**src/rtl/battle_turn_ctrl_pkg.sv**
```systemverilog
// Shared battle definitions: attack/hit codes, damage constants, FSM states.
// Also imported by the probability machine so both sides agree on encodings.
package battle_turn_ctrl_pkg;

  localparam logic [3:0] ATK_STANDBY = 4'd0;
  localparam logic [3:0] ATK_LIGHT   = 4'd1;
  localparam logic [3:0] ATK_HEAVY   = 4'd2;

  localparam logic [1:0] HIT_NONE   = 2'd0;
  localparam logic [1:0] HIT_CRIT   = 2'd1;
  localparam logic [1:0] HIT_NORMAL = 2'd2;
  localparam logic [1:0] HIT_MISS   = 2'd3;

  localparam logic [7:0] DMG_LIGHT_NORMAL = 8'd10;
  localparam logic [7:0] DMG_LIGHT_CRIT   = 8'd20;
  localparam logic [7:0] DMG_HEAVY_NORMAL = 8'd20;
  localparam logic [7:0] DMG_HEAVY_CRIT   = 8'd40;
  localparam logic [7:0] DMG_CPU_NORMAL   = 8'd15;
  localparam logic [7:0] DMG_CPU_CRIT     = 8'd30;

  // The CPU has a single fixed attack; its type is only informational.
  localparam logic [3:0] CPU_ATK_TYPE = ATK_LIGHT;

  typedef enum logic [2:0] {
    S_IDLE     = 3'd0,
    S_P_WAIT   = 3'd1,
    S_P_SETTLE = 3'd2,
    S_P_APPLY  = 3'd3,
    S_C_WAIT   = 3'd4,
    S_C_SETTLE = 3'd5,
    S_C_APPLY  = 3'd6,
    S_OVER     = 3'd7
  } state_e;

  // 9-bit subtraction so an oversized hit clamps to zero instead of wrapping.
  function automatic logic [7:0] sat_sub(input logic [7:0] hp, input logic [7:0] dmg);
    logic [8:0] diff;
    diff = {1'b0, hp} - {1'b0, dmg};
    return diff[8] ? 8'd0 : diff[7:0];
  endfunction

endpackage

```
**src/rtl/battle_turn_ctrl_dmg_lut.sv**
```systemverilog
// Combinational damage lookup for player (type-dependent) and CPU attacks.
module dmg_lut
  import battle_turn_ctrl_pkg::*;
(
  input  logic       is_player,
  input  logic [3:0] atk_type,
  input  logic [1:0] hit_state,
  output logic [7:0] dmg
);

  always_comb begin
    dmg = 8'd0;
    if (is_player) begin
      if (atk_type == ATK_LIGHT) begin
        if (hit_state == HIT_NORMAL)    dmg = DMG_LIGHT_NORMAL;
        else if (hit_state == HIT_CRIT) dmg = DMG_LIGHT_CRIT;
      end else if (atk_type == ATK_HEAVY) begin
        if (hit_state == HIT_NORMAL)    dmg = DMG_HEAVY_NORMAL;
        else if (hit_state == HIT_CRIT) dmg = DMG_HEAVY_CRIT;
      end
    end else begin
      if (hit_state == HIT_NORMAL)    dmg = DMG_CPU_NORMAL;
      else if (hit_state == HIT_CRIT) dmg = DMG_CPU_CRIT;
    end
  end

endmodule

```
**src/rtl/battle_turn_ctrl.sv**
```systemverilog
// Turn-based battle controller: alternates player and CPU attacks through an
// external probability machine and tracks both fighters' hit points.
module battle_turn_ctrl
  import battle_turn_ctrl_pkg::*;
#(
  parameter logic [7:0] INIT_HP  = 8'd100,
  parameter int         CPU_WAIT = 8
) (
  input  logic       clk,
  input  logic       reset,
  input  logic       start,
  input  logic       atk_go,
  input  logic [3:0] atk_type,
  input  logic [1:0] hit_state,
  output logic [3:0] pm_type,
  output logic       pm_is_player,
  output logic [7:0] player_hp,
  output logic [7:0] cpu_hp,
  output logic [1:0] last_state,
  output logic [7:0] last_dmg,
  output logic       player_turn,
  output logic       game_over,
  output logic       player_won,
  output state_e     dbg_state_o
);

  localparam logic [7:0] WAIT_LAST = 8'(CPU_WAIT - 1);

  state_e     state_q, state_d;
  logic [7:0] player_hp_q, player_hp_d;
  logic [7:0] cpu_hp_q, cpu_hp_d;
  logic [1:0] last_state_q, last_state_d;
  logic [7:0] last_dmg_q, last_dmg_d;
  logic [3:0] type_q, type_d;
  logic [7:0] cnt_q, cnt_d;
  logic       won_q, won_d;
  logic [7:0] dmg;

  dmg_lut u_dmg_lut (
    .is_player (pm_is_player),
    .atk_type  (pm_type),
    .hit_state (hit_state),
    .dmg       (dmg)
  );

  always_ff @(posedge clk) begin
    if (!reset) begin
      state_q      <= S_IDLE;
      player_hp_q  <= 8'd0;
      cpu_hp_q     <= 8'd0;
      last_state_q <= 2'd0;
      last_dmg_q   <= 8'd0;
      type_q       <= ATK_STANDBY;
      cnt_q        <= 8'd0;
      won_q        <= 1'b0;
    end else begin
      state_q      <= state_d;
      player_hp_q  <= player_hp_d;
      cpu_hp_q     <= cpu_hp_d;
      last_state_q <= last_state_d;
      last_dmg_q   <= last_dmg_d;
      type_q       <= type_d;
      cnt_q        <= cnt_d;
      won_q        <= won_d;
    end
  end

  always_comb begin
    state_d      = state_q;
    player_hp_d  = player_hp_q;
    cpu_hp_d     = cpu_hp_q;
    last_state_d = last_state_q;
    last_dmg_d   = last_dmg_q;
    type_d       = type_q;
    cnt_d        = cnt_q;
    won_d        = won_q;
    pm_type      = ATK_STANDBY;
    pm_is_player = 1'b0;
    case (state_q)
      // start takes priority over atk_go; a simultaneous attack is dropped
      S_IDLE, S_OVER: begin
        if (start) begin
          player_hp_d  = INIT_HP;
          cpu_hp_d     = INIT_HP;
          last_state_d = 2'd0;
          last_dmg_d   = 8'd0;
          won_d        = 1'b0;
          state_d      = S_P_WAIT;
        end
      end
      S_P_WAIT: begin
        if (atk_go && (atk_type == ATK_LIGHT || atk_type == ATK_HEAVY)) begin
          type_d  = atk_type;
          state_d = S_P_SETTLE;
        end
      end
      S_P_SETTLE: begin
        pm_type      = type_q;
        pm_is_player = 1'b1;
        state_d      = S_P_APPLY;
      end
      S_P_APPLY: begin
        pm_type      = type_q;
        pm_is_player = 1'b1;
        cpu_hp_d     = sat_sub(cpu_hp_q, dmg);
        last_state_d = hit_state;
        last_dmg_d   = dmg;
        cnt_d        = 8'd0;
        if (cpu_hp_d == 8'd0) begin
          won_d   = 1'b1;
          state_d = S_OVER;
        end else begin
          state_d = S_C_WAIT;
        end
      end
      S_C_WAIT: begin
        if (cnt_q == WAIT_LAST) state_d = S_C_SETTLE;
        else                    cnt_d = cnt_q + 8'd1;
      end
      S_C_SETTLE: begin
        pm_type = CPU_ATK_TYPE;
        state_d = S_C_APPLY;
      end
      S_C_APPLY: begin
        pm_type      = CPU_ATK_TYPE;
        player_hp_d  = sat_sub(player_hp_q, dmg);
        last_state_d = hit_state;
        last_dmg_d   = dmg;
        if (player_hp_d == 8'd0) begin
          won_d   = 1'b0;
          state_d = S_OVER;
        end else begin
          state_d = S_P_WAIT;
        end
      end
      default: state_d = S_IDLE;
    endcase
  end

  assign player_hp   = player_hp_q;
  assign cpu_hp      = cpu_hp_q;
  assign last_state  = last_state_q;
  assign last_dmg    = last_dmg_q;
  assign player_turn = (state_q == S_P_WAIT);
  assign game_over   = (state_q == S_OVER);
  assign player_won  = won_q;
  assign dbg_state_o = state_q;

endmodule

```
**config.mk**
```make
export PLATFORM = ihp-sg13g2
export DESIGN_NAME = battle_turn_ctrl
export DESIGN_NICKNAME = d
export VERILOG_FILES = /design/src/rtl/battle_turn_ctrl_pkg.sv /design/src/rtl/battle_turn_ctrl_dmg_lut.sv /design/src/rtl/battle_turn_ctrl.sv
export SDC_FILE = /design/constraint.sdc
export NUM_CORES = 1
export LEC_CHECK = 0
export BUFFER_PORTS_ARGS = -buffer_cell sg13g2_buf_2
export CAP_MARGIN = 20
export CORE_MARGIN = 18
export CORE_UTILIZATION = 40
export CTS_CLUSTER_SIZE = 4
export DETAILED_ROUTE_END_ITERATION = 7
export HOLD_SLACK_MARGIN = 0.05
export SETUP_SLACK_MARGIN = 0.5
export SYNTH_ARGS = -nofsm -noshare
export SYNTH_HDL_FRONTEND = slang
export SYNTH_SLANG_ARGS = --single-unit
```
**constraint.sdc**
```tcl
create_clock -name clk -period 1.8 [get_ports clk]
set_input_delay 0.36 -clock clk [delete_from_list [all_inputs] [get_ports clk]]
set_output_delay 0.36 -clock clk [all_outputs]
set_load 0.02 [all_outputs]
```
Word-level counts from Yosys, hierarchy flattened
Cells that the tools add are included.
{ "totals": {"input_bits": 10, "wordCells": 84, "regBits": 42} }
{ "classes": {"n_mux": 32, "n_addsub": 3, "n_eq_ne": 20, "reduce_logical": 21} }
{ "ops": {"columns": ["operator", "n"], "rows": [
  ["$mux W8", 11],
  ["$pmux W8 S2", 4],
  ["$pmux W3 S7", 1],
  ["$sub A8 B8 Y9", 2],
  ["$logic_not A8 Y1", 2],
  ["$eq A3 B3 Y1 const B", 4],
  ["$mux W3", 4],
  ["$mux W5", 2],
  ["$ne A2 B2 Y1 const B", 5],
  ["$reduce_and A2 Y1", 5],
  ["$add A8 B1 Y8 const B", 1],
  ["$eq A4 B1 Y1 const B", 2],
  ["$eq A4 B2 Y1 const B", 2],
  ["$eq A8 B3 Y1 const B", 1],
  ["$pmux W4 S2", 1],
  ["$reduce_bool A2 Y1", 4],
  ["$reduce_or A2 Y1", 4],
  ["$eq A3 B2 Y1 const B", 2],
  ["$mux W6", 1],
  ["$mux W1", 4],
  ["$mux W2", 2],
  ["$pmux W2 S2", 1],
  ["$reduce_and A4 Y1", 1],
  ["$eq A3 B1 Y1 const B", 1],
  ["other kinds (9)", 9]
]} }

Depth between registers and ports, before layout
Gate-level depths: netlist of the first run.
{ "depth": {"word_depth": 12, "ltp_mapped": 16} }

By module
From an unflattened synthesis of the first run, not the netlist that was laid out.
{ "hier_totals": {"hier_cells": 414, "hier_area_um2": 5508.3} }
{ "by_module_without_submodules": {"columns": ["module", "cells_each", "seq_area_each_um2", "area_per_inst_um2", "n_inst"], "rows": [
  ["battle_turn_ctrl", 390, 2057.5, 5277.8, 1],
  ["dmg_lut", 24, 0.0, 230.4, 1]
]} }

Least setup slack after synthesis of the first run
Ideal clock, no wire load.
{ "synth_path": {"path_kind": "register to register", "start": "register state_q[2], in the netlist dbg_state_o[2]", "end": "register won_q, in the netlist player_won", "arrival_time_ns": 1.749, "required_time_ns": 1.678, "path_stages_with_launch": 15, "synth_period_minus_slack_ns": 1.871, "path_slack_ns": -0.071, "setup_ns": 0.122, "path_buffers": 3, "path_cell_list": "dfrbpq_1 nand2b_2 buf_8 inv_8 o21ai_1 buf_4 a22oi_1 buf_4 nor2_2 nor4_2 xnor2_1 nand3_1 o21ai_1 and4_1 o21ai_1"} }
{ "synth_via": {"elab_cells_between_ends": 28, "classes_between": "add/sub (2); eq/ne (10); mux (8); reduce/logical (8)"} }
{ "synth_lines": {"columns": ["element", "line", "rtl"], "rows": [
  ["from (decl)", "battle_turn_ctrl.sv:29", "state_e state_q, state_d;"],
  ["from (signal assigned)", "battle_turn_ctrl.sv:57", "state_q <= state_d;"],
  ["$eq A3 B2 Y1", "battle_turn_ctrl.sv:79", "case (state_q)"],
  ["$reduce_or A2 Y1 (no source line) *", null, null],
  ["$mux W1 *", "battle_turn_ctrl.sv:79", null],
  ["named net pm_is_player", "battle_turn_ctrl.sv:16", "output logic pm_is_player,"],
  ["$mux W8 *", "battle_turn_ctrl_dmg_lut.sv:13", "if (is_player) begin"],
  ["$sub A8 B8 Y9", "battle_turn_ctrl_pkg.sv:38", "diff = {1'b0, hp} - {1'b0, dmg};"],
  ["$mux W8", "battle_turn_ctrl_pkg.sv:39", "return diff[8] ? 8'd0 : diff[7:0];"],
  ["$logic_not A8 Y1 (on tied branches)", "battle_turn_ctrl.sv:129, battle_turn_ctrl.sv:109", null],
  ["$ne A2 B2 Y1 (no source line)", null, null],
  ["$reduce_and A4 Y1 (no source line) *", null, null],
  ["to (signal assigned)", "battle_turn_ctrl.sv:64", "won_q <= won_d;"],
  ["to (decl)", "battle_turn_ctrl.sv:36", "logic won_q, won_d;"]
]} }
The timed path passes the listed nets; every way through them passes the cells marked *.
A chain may end at the register's enable or synchronous reset.

Worst setup path in the final report of the first run
{ "layout_path": {"start": "register state_q[2], in the netlist dbg_state_o[2]", "end": "register player_hp_q[3], in the netlist player_hp[3]"} }
{ "layout_via": {"elab_chain_cells": 10, "elab_cells_between_ends": 22, "classes_between": "add/sub (1); eq/ne (8); mux (7); reduce/logical (6)"} }
{ "layout_rtl": {"columns": ["element", "line", "rtl"], "rows": [
  ["$eq A3 B2 Y1 or $eq A3 B3 Y1 (tied branches)", "battle_turn_ctrl.sv:79", null],
  ["$reduce_or A2 Y1 (no source line)", null, null],
  ["$pmux W4 S2", "battle_turn_ctrl.sv:79", null],
  ["$eq A4 B2 Y1", "battle_turn_ctrl_dmg_lut.sv:17", "end else if (atk_type == ATK_HEAVY) begin"],
  ["$mux W8", "battle_turn_ctrl_dmg_lut.sv:17", null],
  ["$mux W8", "battle_turn_ctrl_dmg_lut.sv:14", "if (atk_type == ATK_LIGHT) begin"],
  ["$mux W8", "battle_turn_ctrl_dmg_lut.sv:13", null],
  ["$sub A8 B8 Y9", "battle_turn_ctrl_pkg.sv:38", null],
  ["$mux W8", "battle_turn_ctrl_pkg.sv:39", null],
  ["$pmux W8 S2", "battle_turn_ctrl.sv:79", null],
  ["to (signal assigned)", "battle_turn_ctrl.sv:58", "player_hp_q <= player_hp_d;"],
  ["to (decl)", "battle_turn_ctrl.sv:30", "logic [7:0] player_hp_q, player_hp_d;"]
]} }
Parallel ways exist; a longest one is shown, timed or not.

==> impl_metrics.tcl, run 1 <==
set metrics [dict create \
    clock_path_buffers 2 \
    dp.cells 545 \
    initial_core_util_pct 41.7 \
    min_from "cpu_hp[7]" \
    clkTransAtPathRegs_ps 50 \
    overflow 0 \
    tap_cells 0 \
    synth.avg_cell_area_um2 13.5 \
    ys_ff_latch 40 \
    cts_buffers 9 \
    worstReg2RegEnd "player_hp[3]" \
    hold_violations 0 \
    power.leakage_nw 352 \
    power_density_nw_per_um2 430 \
    die_h_um 150 \
    drv_cap 0 \
    grtUsagemetal4_pct 0.185 \
    grt_pass1_wl_um 20400 \
    worstPathArrival_ps 2070 \
    design_area_um2 7380 \
    synth.largest_area_cell "dfrbpq_1" \
    drtIter0Drc 235 \
    vias_per_cell 5.80 \
    drv_fanout 0 \
    grt_util_metal3_pct 12.7 \
    r2r_slack_ps -170 \
    crit_family "simple AND/OR/NAND/NOR gates" \
    fin_util_pct 59.2 \
    syn_area_um2 5210 \
    irDropWorstVdd_uv 6080 \
    clock-sinks 40 \
    fin_cells 607 \
    cp.required_ps 1900 \
    violations "negative setup slack" \
    p_switching_mw 1.06 \
    p_int_mw 2.12 \
    synth_top_area_share_pct 37.6 \
    vias 3522 \
    postPlaceCellArea_um2 6480 \
    hold_slack_ps 303 \
    place.gp.congestion 0.493 \
    maxSlewHeadroom_pct 88.0 \
    worst_pin_slew_ps 300 \
    grt_pass1_vias 3250 \
    first_pass_iters 4 \
    max_freq_mhz 508 \
    coreArea_um2 12500 \
    period_share_pct 109 \
    cts_root_buf "buf_4" \
    dp_hpwl_um 10000 \
    ys_types 36 \
    power_frac_seq_pct 44.6 \
    grt_util_all_layers_pct 8.08 \
    synth_cells 385 \
    synth_common_cells "nor2_1, a21oi_1, dfrbpq_1" \
    crit_type "register to register" \
    routed_wl_um 13900 \
    synthFlopType "dfrbpq_1" \
    synth_area_leaders "dfrbpq_1, nor2_1, a21oi_1" \
    drt-wirelength-per-cell_um 22.8 \
    use_metal2_pct 20.2 \
    grt_start_max_net_pins 9 \
    clkPwrFrac_pct 13.9 \
    end_kind "register" \
    swShare_pct 33.3 \
    skew_ps 5.06 \
    num_antenna_cells 0 \
    syn_to_final_growth_pct 41.9 \
    rows 29 \
    r2r_cells 13 \
    synth_seq_area_share_pct 37.6 \
    dieArea_um2 22500 \
    rsz0062_at_grt "yes" \
    clk_latency_ps 230 \
    ioPinCount 47 \
    finalSetupViolCount 14 \
    slew_violations 0 \
    critPathMaxStageDelay_ps 260 \
    busiest_layer "Metal2" \
    startpoint_type "register" \
    cts_tree "done" \
    layout.nets 613 \
    finalWorstSetupSlack_ps -170 \
    portBuffers 44 \
    yosysMostFrequentCell "nor2_1" \
    antenna_left 0 \
    pre_cts_ws_ps -256 \
    grt_antenna_before_repair 0 \
    drc 0 \
    dieWidth_um 150 \
    crit_fanout 7 \
    hold_depth 2 \
    drive_gt1_share_pct 23.2 \
    reg2reg_from "dbg_state_o[2]" \
    slowest_stage "or4_1" \
    min_period_ps 1970 \
    cp_cell_sequence "nand2b_2 -> a21o_1 -> a22oi_1 -> buf_1 -> buf_2 -> and2_2 -> a21oi_2 -> or4_1 -> o21ai_1 -> and2_2 -> buf_8 -> a21oi_2 -> nor3_1" \
    h-tree-depth 3 \
    p_total_mw 3.17 \
    crit_buf_inv 3 \
    tns_ps -1490 \
    synth-warning-count 1 \
    pwr-share-comb_pct 41.5 \
    status "finished with violations" \
    whs_endpoint "cpu_hp[7]" \
    hp-class "register to register" \
]
-- per-layer routing --
metal,part of all wire (%),routed length [um],vias to the layer above
Metal5,0.28,39,-
Metal4,7.5,1040,3
Metal3,43,5950,169
Metal2,49,6820,1575
Metal1,-,-,1775
-- state kept, by name (all words and copies together), names as in the netlist --
register     count
last_state       2
type_q           4
cnt_q            8
cpu_hp           8
dbg_state_o      3
player_won       1
last_dmg         6
player_hp        8
-- power by group through the flow --
stage | combinational [mW] | clock (mW) | sequential [mW]
after detailed placement | 1.07 | 0 | 1.43
after global placement | 1.06 | 0 | 1.43
after floorplan | 0.664 | 0 | 1.47
after CTS | 1.18 | 0.459 | 1.41
final | 1.32 | 0.441 | 1.42
after global routing | 1.43 | 0.496 | 1.43
-- layout make-up --
cell class	count	area (um2)
clock buffer	15	174
fill	719	5090
inverter	19	122
multi-input combinational	309	3200
sequential	40	1970
tie	42	305
timing repair buffer	182	1620
-- cell families (layout without fill, tap and decap cells) --
family	after synthesis	count (layout)	share of synthesized area, %
XOR/XNOR	21	21	5.86
AO/OA/AOI/OAI	102	102	19.3
other	2	42	0.279
AND/OR/NAND/NOR	185	185	31.2
flip-flops	40	40	37.6
multiplexers	1	1	0.349
buffers and inverters	34	216	5.30
-- timing repair --
action                     CTS  global route
hold buffers                 0             0
pin swaps                   25            36
setup buffers               23            24
setup endpoints to repair   38            39
resized for setup           29            41
-- cells in the final DEF (no fill, tap or decap), types with 3 or more instances in the layout --
cell type | Yosys | final
a21o_1 | 6 | 6
a22oi_1 | 9 | 9
buf_4 | 2 | 11
nor2b_1 | 7 | 4
a21oi_1 | 41 | 28
xnor2_1 | 14 | 14
inv_2 | 0 | 3
and2_1 | 12 | 9
nor2b_2 | 0 | 3
nand2_1 | 37 | 31
nand2b_1 | 10 | 8
tiehi | 1 | 40
xor2_1 | 7 | 7
and4_1 | 3 | 3
nor4_1 | 7 | 4
nand4_1 | 5 | 5
and2_2 | 0 | 3
nand2_2 | 0 | 6
nand2b_2 | 1 | 3
buf_1 | 9 | 115
a221oi_1 | 8 | 8
nor3_1 | 15 | 7
nor2_1 | 54 | 46
nor3_2 | 1 | 9
o21ai_1 | 38 | 38
nand3_1 | 12 | 12
inv_1 | 18 | 15
or2_1 | 9 | 9
nor4_2 | 2 | 5
buf_8 | 2 | 11
and3_1 | 5 | 4
nor2_2 | 1 | 9
dfrbpq_2 | 0 | 3
a21oi_2 | 0 | 13
buf_2 | 2 | 60
dfrbpq_1 | 40 | 37
-- worst min-delay path, delay by kind of cell, from the launching register on --
family / cells / cell delay [ps]
and+or+nand+nor: 1 / 40
AOI/OAI and AO/OA: 1 / 30
DFF: 1 / 200
-- worst max path at each step --
stage / startpoint / cells after the start / to / slack, ps
6_report: dbg_state_o[2] / 13 / player_hp[3] / -170
2_1_floorplan: hit_state[0] / 10 / player_won / 30
4_1_cts: dbg_state_o[2] / 11 / player_won / 60
3_5_place_dp: hit_state[1] / 13 / player_won / -260
3_3_place_gp: hit_state[0] / 12 / player_won / -260
5_1_grt: dbg_state_o[2] / 11 / dbg_state_o[2] / -240
Power figures use the tool's default switching activity.
==> inputs of run 2 (changes only) <==
--- a/config.mk
+++ b/config.mk
@@ -5,6 +5,7 @@
 export SDC_FILE = /design/constraint.sdc
 export NUM_CORES = 1
 export LEC_CHECK = 0
+export ABC_AREA = 1
 export BUFFER_PORTS_ARGS = -buffer_cell sg13g2_buf_2
 export CAP_MARGIN = 20
 export CORE_MARGIN = 18
==> impl_metrics.tcl, run 2 <==
set metrics [dict create \
    mostFrequentLayoutCell "buf_1" \
    maxSlewHeadroom_pct 85.3 \
    synth.largest_area_cell "dfrbpq_1" \
    coreArea_um2 11300 \
    synth_common_cells "nand2_1, dfrbpq_1, inv_1" \
    drt-wirelength-per-cell_um 19.5 \
    num_antenna_cells 0 \
    startpoint_type "register" \
    slew_violations 0 \
    crit_fanout 5 \
    overflow 0 \
    cts_root_buf "buf_4" \
    antenna_left 0 \
    hold_violations 0 \
    skew_ps 8.36 \
    drtIter0Drc 256 \
    min_from "last_dmg[5]" \
    synth-warning-count 1 \
    grt_start_max_net_pins 9 \
    finalWorstSetupSlack_ps -444 \
    dp_hpwl_um 7900 \
    end_kind "register" \
    synth_top_area_share_pct 42.7 \
    busiest_layer "Metal2" \
    whs_endpoint "last_dmg[5]" \
    hp-class "register to register" \
    layout.nets 602 \
    synth_seq_area_share_pct 42.7 \
    grtUsagemetal4_pct 0 \
    syn_to_final_growth_pct 54.3 \
    tap_cells 0 \
    dieArea_um2 20500 \
    drive_gt1_share_pct 29.3 \
    synth.avg_cell_area_um2 13.7 \
    crit_type "register to register" \
    use_metal2_pct 20.3 \
    ys_types 32 \
    period_share_pct 125 \
    grt_antenna_before_repair 0 \
    syn_area_um2 4590 \
    yosysMostFrequentCell "nand2_1" \
    rows 28 \
    clock_path_buffers 2 \
    die_h_um 143 \
    drc 0 \
    clock-sinks 40 \
    routed_wl_um 11600 \
    fin_util_pct 62.9 \
    drv_fanout 0 \
    initial_core_util_pct 40.7 \
    r2r_slack_ps -440 \
    finalSetupViolCount 20 \
    crit_start "dbg_state_o[1]" \
    vias_per_cell 5.11 \
    first_pass_iters 4 \
    portBuffers 44 \
    place.gp.congestion 0.508 \
    power.leakage_nw 302 \
    cts_buffers 9 \
    dieWidth_um 143 \
    drv_cap 0 \
    clkTransAtPathRegs_ps 50 \
    ys_ff_latch 40 \
    cp.required_ps 1920 \
    clk_latency_ps 230 \
    synth_cells 335 \
    r2r_cells 24 \
    ioPinCount 47 \
    grt_pass1_wl_um 17400 \
    synth_area_leaders "dfrbpq_1, nand2_1, a21oi_1" \
    reg2reg_from "dbg_state_o[1]" \
    cts_hold_buf 0 \
    grt_util_all_layers_pct 7.54 \
    violations "negative setup slack" \
    grt_util_metal3_pct 10.9 \
    h-tree-depth 3 \
    hold_depth 2 \
    worstPathArrival_ps 2360 \
    worst_pin_slew_ps 368 \
    min_period_ps 2240 \
    max_freq_mhz 446 \
    synthFlopType "dfrbpq_1" \
    vias 3049 \
    rsz0062_at_grt "yes" \
    final_cell_mix "buf_1, buf_2, tiehi" \
    status "finished with violations" \
    power_density_nw_per_um2 600 \
    irDropWorstVdd_uv 11400 \
    hold_slack_ps 297 \
    worstReg2RegEnd "player_won" \
    cts_tree "done" \
    grt_pass1_vias 2840 \
]
run 2: stage by stage:
| step | total power, mW | cell area (um2) | TNS, ps | instances | setup WS [ps] |
|---|---|---|---|---|---|
| finish | 4.25 | 7090 | -5080 | 597 | -444 |
| global route | 4.51 | 7090 | -7990 | 597 | -608 |
| CTS | 3.89 | 6600 | -1970 | 569 | -244 |
| detailed placement | 3.18 | 5840 | -4540 | 498 | -411 |
| global placement | 3.16 | 5840 | -4160 | 498 | -367 |
| floorplan | 2.60 | 4920 | -3500 | 375 | -451 |
run 2: cell type report:
class | count | area [um2]
Clock buffer | 16 | 181
Timing Repair Buffer | 216 | 1870
Fill cell | 604 | 4190
Sequential cell | 40 | 1970
Inverter | 40 | 258
Multi-Input combinational cell | 243 | 2510
Tie cell | 42 | 305
run 2: layer usage:
metal   vias to the layer above  wire length [um]
Metal2                     1336              6340
Metal4                        0               708
Metal3                      113              4590
Metal1                     1600                 -
Metal5                        -                 0
run 2: kinds of logic (layout without fill, tap and decap cells):
kind of cell,Yosys count,count (layout),share of synthesized area [%]
flops,40,40,42.7
buf+inv,50,272,7.86
other cells,2,42,0.316
simple gates,164,164,30.5
xor+xnor,18,18,5.69
compound gates,61,61,12.9
run 2: worst max path at each step:
stage / end
finish: player_won
CTS: player_won
floorplan: player_won
global route: player_won
global placement: player_won
detailed placement: player_won
run 2: where the power goes:
part | internal [mW] | switching [mW] | total, mW
Combinational | 1.09 | 1.20 | 2.29
Sequential | 1.42 | 0.0953 | 1.51
Clock | 0.227 | 0.223 | 0.451
Total | 2.73 | 1.52 | 4.25
run 2: what timing repair did:
item                                   4_1_cts  5_1_grt
setup buffers                               55       28
endpoints found under the hold margin        0        0
pin swaps                                   23       23
resized for setup                           38       57
setup endpoints to repair                   34       37
run 2: worst max-delay path: stages (launching register included):
cell      delay [ps]
dfrbpq_2         240
buf_8            100
nand3_1           40
buf_4            100
nor2b_2          130
buf_1            100
nand3_1           80
nand2_1           60
nand2_2           90
a21oi_1          130
o21ai_1          110
nand2_2           50
nand2_2           60
nand2_2           40
nand2_2           60
nand2_2           40
nand4_1          140
buf_2            130
nand2_1           40
nor2b_2          110
nand2_2           70
nand2_2           50
nand2_2           50
nand2b_2          30
nor2b_2           90
==> inputs of run 3 (changes only) <==
--- a/config.mk
+++ b/config.mk
@@ -8,11 +8,14 @@
 export ABC_AREA = 1
 export BUFFER_PORTS_ARGS = -buffer_cell sg13g2_buf_2
 export CAP_MARGIN = 20
+export CELL_PAD_IN_SITES_DETAIL_PLACEMENT = 1
+export CELL_PAD_IN_SITES_GLOBAL_PLACEMENT = 1
 export CORE_MARGIN = 18
 export CORE_UTILIZATION = 40
 export CTS_CLUSTER_SIZE = 4
 export DETAILED_ROUTE_END_ITERATION = 7
 export HOLD_SLACK_MARGIN = 0.05
+export PLACE_DENSITY_LB_ADDON = 0.1
 export SETUP_SLACK_MARGIN = 0.5
 export SYNTH_ARGS = -nofsm -noshare
 export SYNTH_HDL_FRONTEND = slang
==> impl_metrics.tcl, run 3 (synthesized netlist as in run 2, its figures left out) <==
set metrics [dict create \
    power.leakage_nw 256 \
    initial_core_util_pct 40.7 \
    hold_slack_ps 306 \
    min_period_ps 2280 \
    hold_violations 0 \
    first_pass_iters 4 \
    clkTransAtPathRegs_ps 50 \
    end_kind "register" \
    r2r_slack_ps -480 \
    coreArea_um2 11300 \
    critPathMaxStageDelay_ps 260 \
    dp.cells 498 \
    drt-wirelength-per-cell_um 22.8 \
    antenna_left 0 \
    grt_start_max_net_pins 9 \
    maxSlewHeadroom_pct 84.4 \
    die_h_um 143 \
    dieArea_um2 20500 \
    metal4_length_um 509 \
    dieWidth_um 143 \
    mostFrequentLayoutCell "buf_1" \
    syn_to_final_growth_pct 46.8 \
    crit_type "register to register" \
    clock_path_buffers 2 \
    rsz0062_at_grt "yes" \
    clock-sinks 40 \
    crit_fanout 6 \
    period_share_pct 127 \
    drive_gt1_share_pct 27.6 \
    worstReg2RegEnd "player_won" \
    crit_end "player_won" \
    ioPinCount 47 \
    finalWorstSetupSlack_ps -477 \
    num_antenna_cells 0 \
    grt_pass1_wl_um 19000 \
    r2r_cells 21 \
    slew_violations 0 \
    place.gp.congestion 0.528 \
    clk_latency_ps 240 \
    wl_metal3_um 4840 \
    fin_util_pct 59.8 \
    h-tree-depth 3 \
    grt_antenna_before_repair 0 \
    irDropWorstVdd_uv 4830 \
    violations "negative setup slack" \
    hp-class "register to register" \
    drv_cap 0 \
    worstPathArrival_ps 2390 \
    finalSetupViolCount 20 \
    drc 0 \
    drtIter0Drc 204 \
    tns_ps -6190 \
    power_density_nw_per_um2 641 \
    pre_cts_ws_ps -430 \
    slowest_stage "dfrbpq_2" \
    fin_cells 562 \
    cpMostUsedCell "nand2_2" \
    cts_tree "done" \
    dp_hpwl_um 8910 \
    cts_root_buf "buf_4" \
    startpoint_type "register" \
    tap_cells 0 \
    final_cell_mix "buf_1, buf_2, tiehi" \
    wl_metal2_um 7480 \
    drv_fanout 0 \
    cts_buffers 9 \
    skew_ps 10.8 \
    reg2reg_from "dbg_state_o[1]" \
    vias_per_cell 5.25 \
    grt_util_all_layers_pct 8.31 \
    grt_pass1_vias 2987 \
    cp.required_ps 1910 \
    worst_pin_slew_ps 391 \
    routed_wl_um 12800 \
    rows 28 \
    max_freq_mhz 439 \
    cp_cell_sequence "nand3_1 -> buf_1 -> buf_2 -> nor4_2 -> nor2_2 -> xor2_1 -> nand3_1 -> nand2_2 -> nand2_2 -> nand2_2 -> nand2_2 -> nand4_1 -> buf_2 -> o21ai_1 -> nand2_1 -> nor2_2 -> nor2_1 -> nor2_2 -> nand2_2 -> nand2b_2 -> nor2b_2" \
    status "finished with violations" \
    layout.nets 567 \
    overflow 0 \
    crit_start "dbg_state_o[1]" \
    portBuffers 44 \
    vias 2951 \
]
run 3: cell count changes in the layout (fill, tap and decap cells not counted), moves of 4 or more:
cell     delta
buf_1      -33
nand2_2     -6
nor3_2      -4
nand2_1     +6
nor2_1      +6
nor2_2      -6
nor3_1      +4
run 3: worst max-delay path, delay by kind of cell, from the launching register on:
family | cells | cell delay [ps]
buffers and inverters | 3 | 330
AOI/OAI and AO/OA | 1 | 70
and+or+nand+nor | 16 | 1380
DFF | 1 | 260
xor gates and xnor gates | 1 | 120
run 3: stage by stage:
step / area (um2) / power [mW]
2_1_floorplan: 4920 / 2.60
3_3_place_gp: 5840 / 3.17
3_5_place_dp: 5840 / 3.23
4_1_cts: 6400 / 3.92
5_1_grt: 6740 / 4.59
6_report: 6740 / 4.32
run 3: worst min-delay path by stage:
| stage | from | to | slack [ps] | cells after the start |
|---|---|---|---|---|
| 6_report | last_dmg[0] | last_dmg[0] | 310 | 2 |
| 5_1_grt | last_dmg[4] | last_dmg[4] | 330 | 2 |
| 4_1_cts | last_dmg[0] | last_dmg[0] | 310 | 2 |
| 3_5_place_dp | last_dmg[0] | last_dmg[0] | 300 | 2 |
| 3_3_place_gp | last_dmg[5] | last_dmg[5] | 290 | 2 |
| 2_1_floorplan | type_q[2] | type_q[2] | 270 | 2 |
run 3: where the power goes:
| part | internal [mW] | total, mW | switching, mW |
|---|---|---|---|
| combinational | 1.07 | 2.35 | 1.28 |
| sequential | 1.42 | 1.52 | 0.102 |
| clock | 0.227 | 0.453 | 0.225 |
run 3: repair_timing:
item	in CTS	in global routing
pin swaps	19	23
hold buffers	0	0
setup endpoints to repair	35	42
resized for setup	37	38
setup buffers	29	19
run 3: area by class of cell:
cell class,count,area (um2)
Sequential cell,40,1970
Inverter,40,241
Timing Repair Buffer,181,1600
Clock buffer,16,181
Fill cell,846,4540
Multi-Input combinational cell,243,2450
Tie cell,42,305
run 3: routing by layer:
metal / part of all wire (%) / track usage, % / vias to the layer above
Metal2: 58 / 22.9 / 1343
Metal5: 0 / 0 / -
Metal3: 38 / 11.6 / 72
Metal4: 4.0 / 0 / 0
Metal1: - / - / 1536
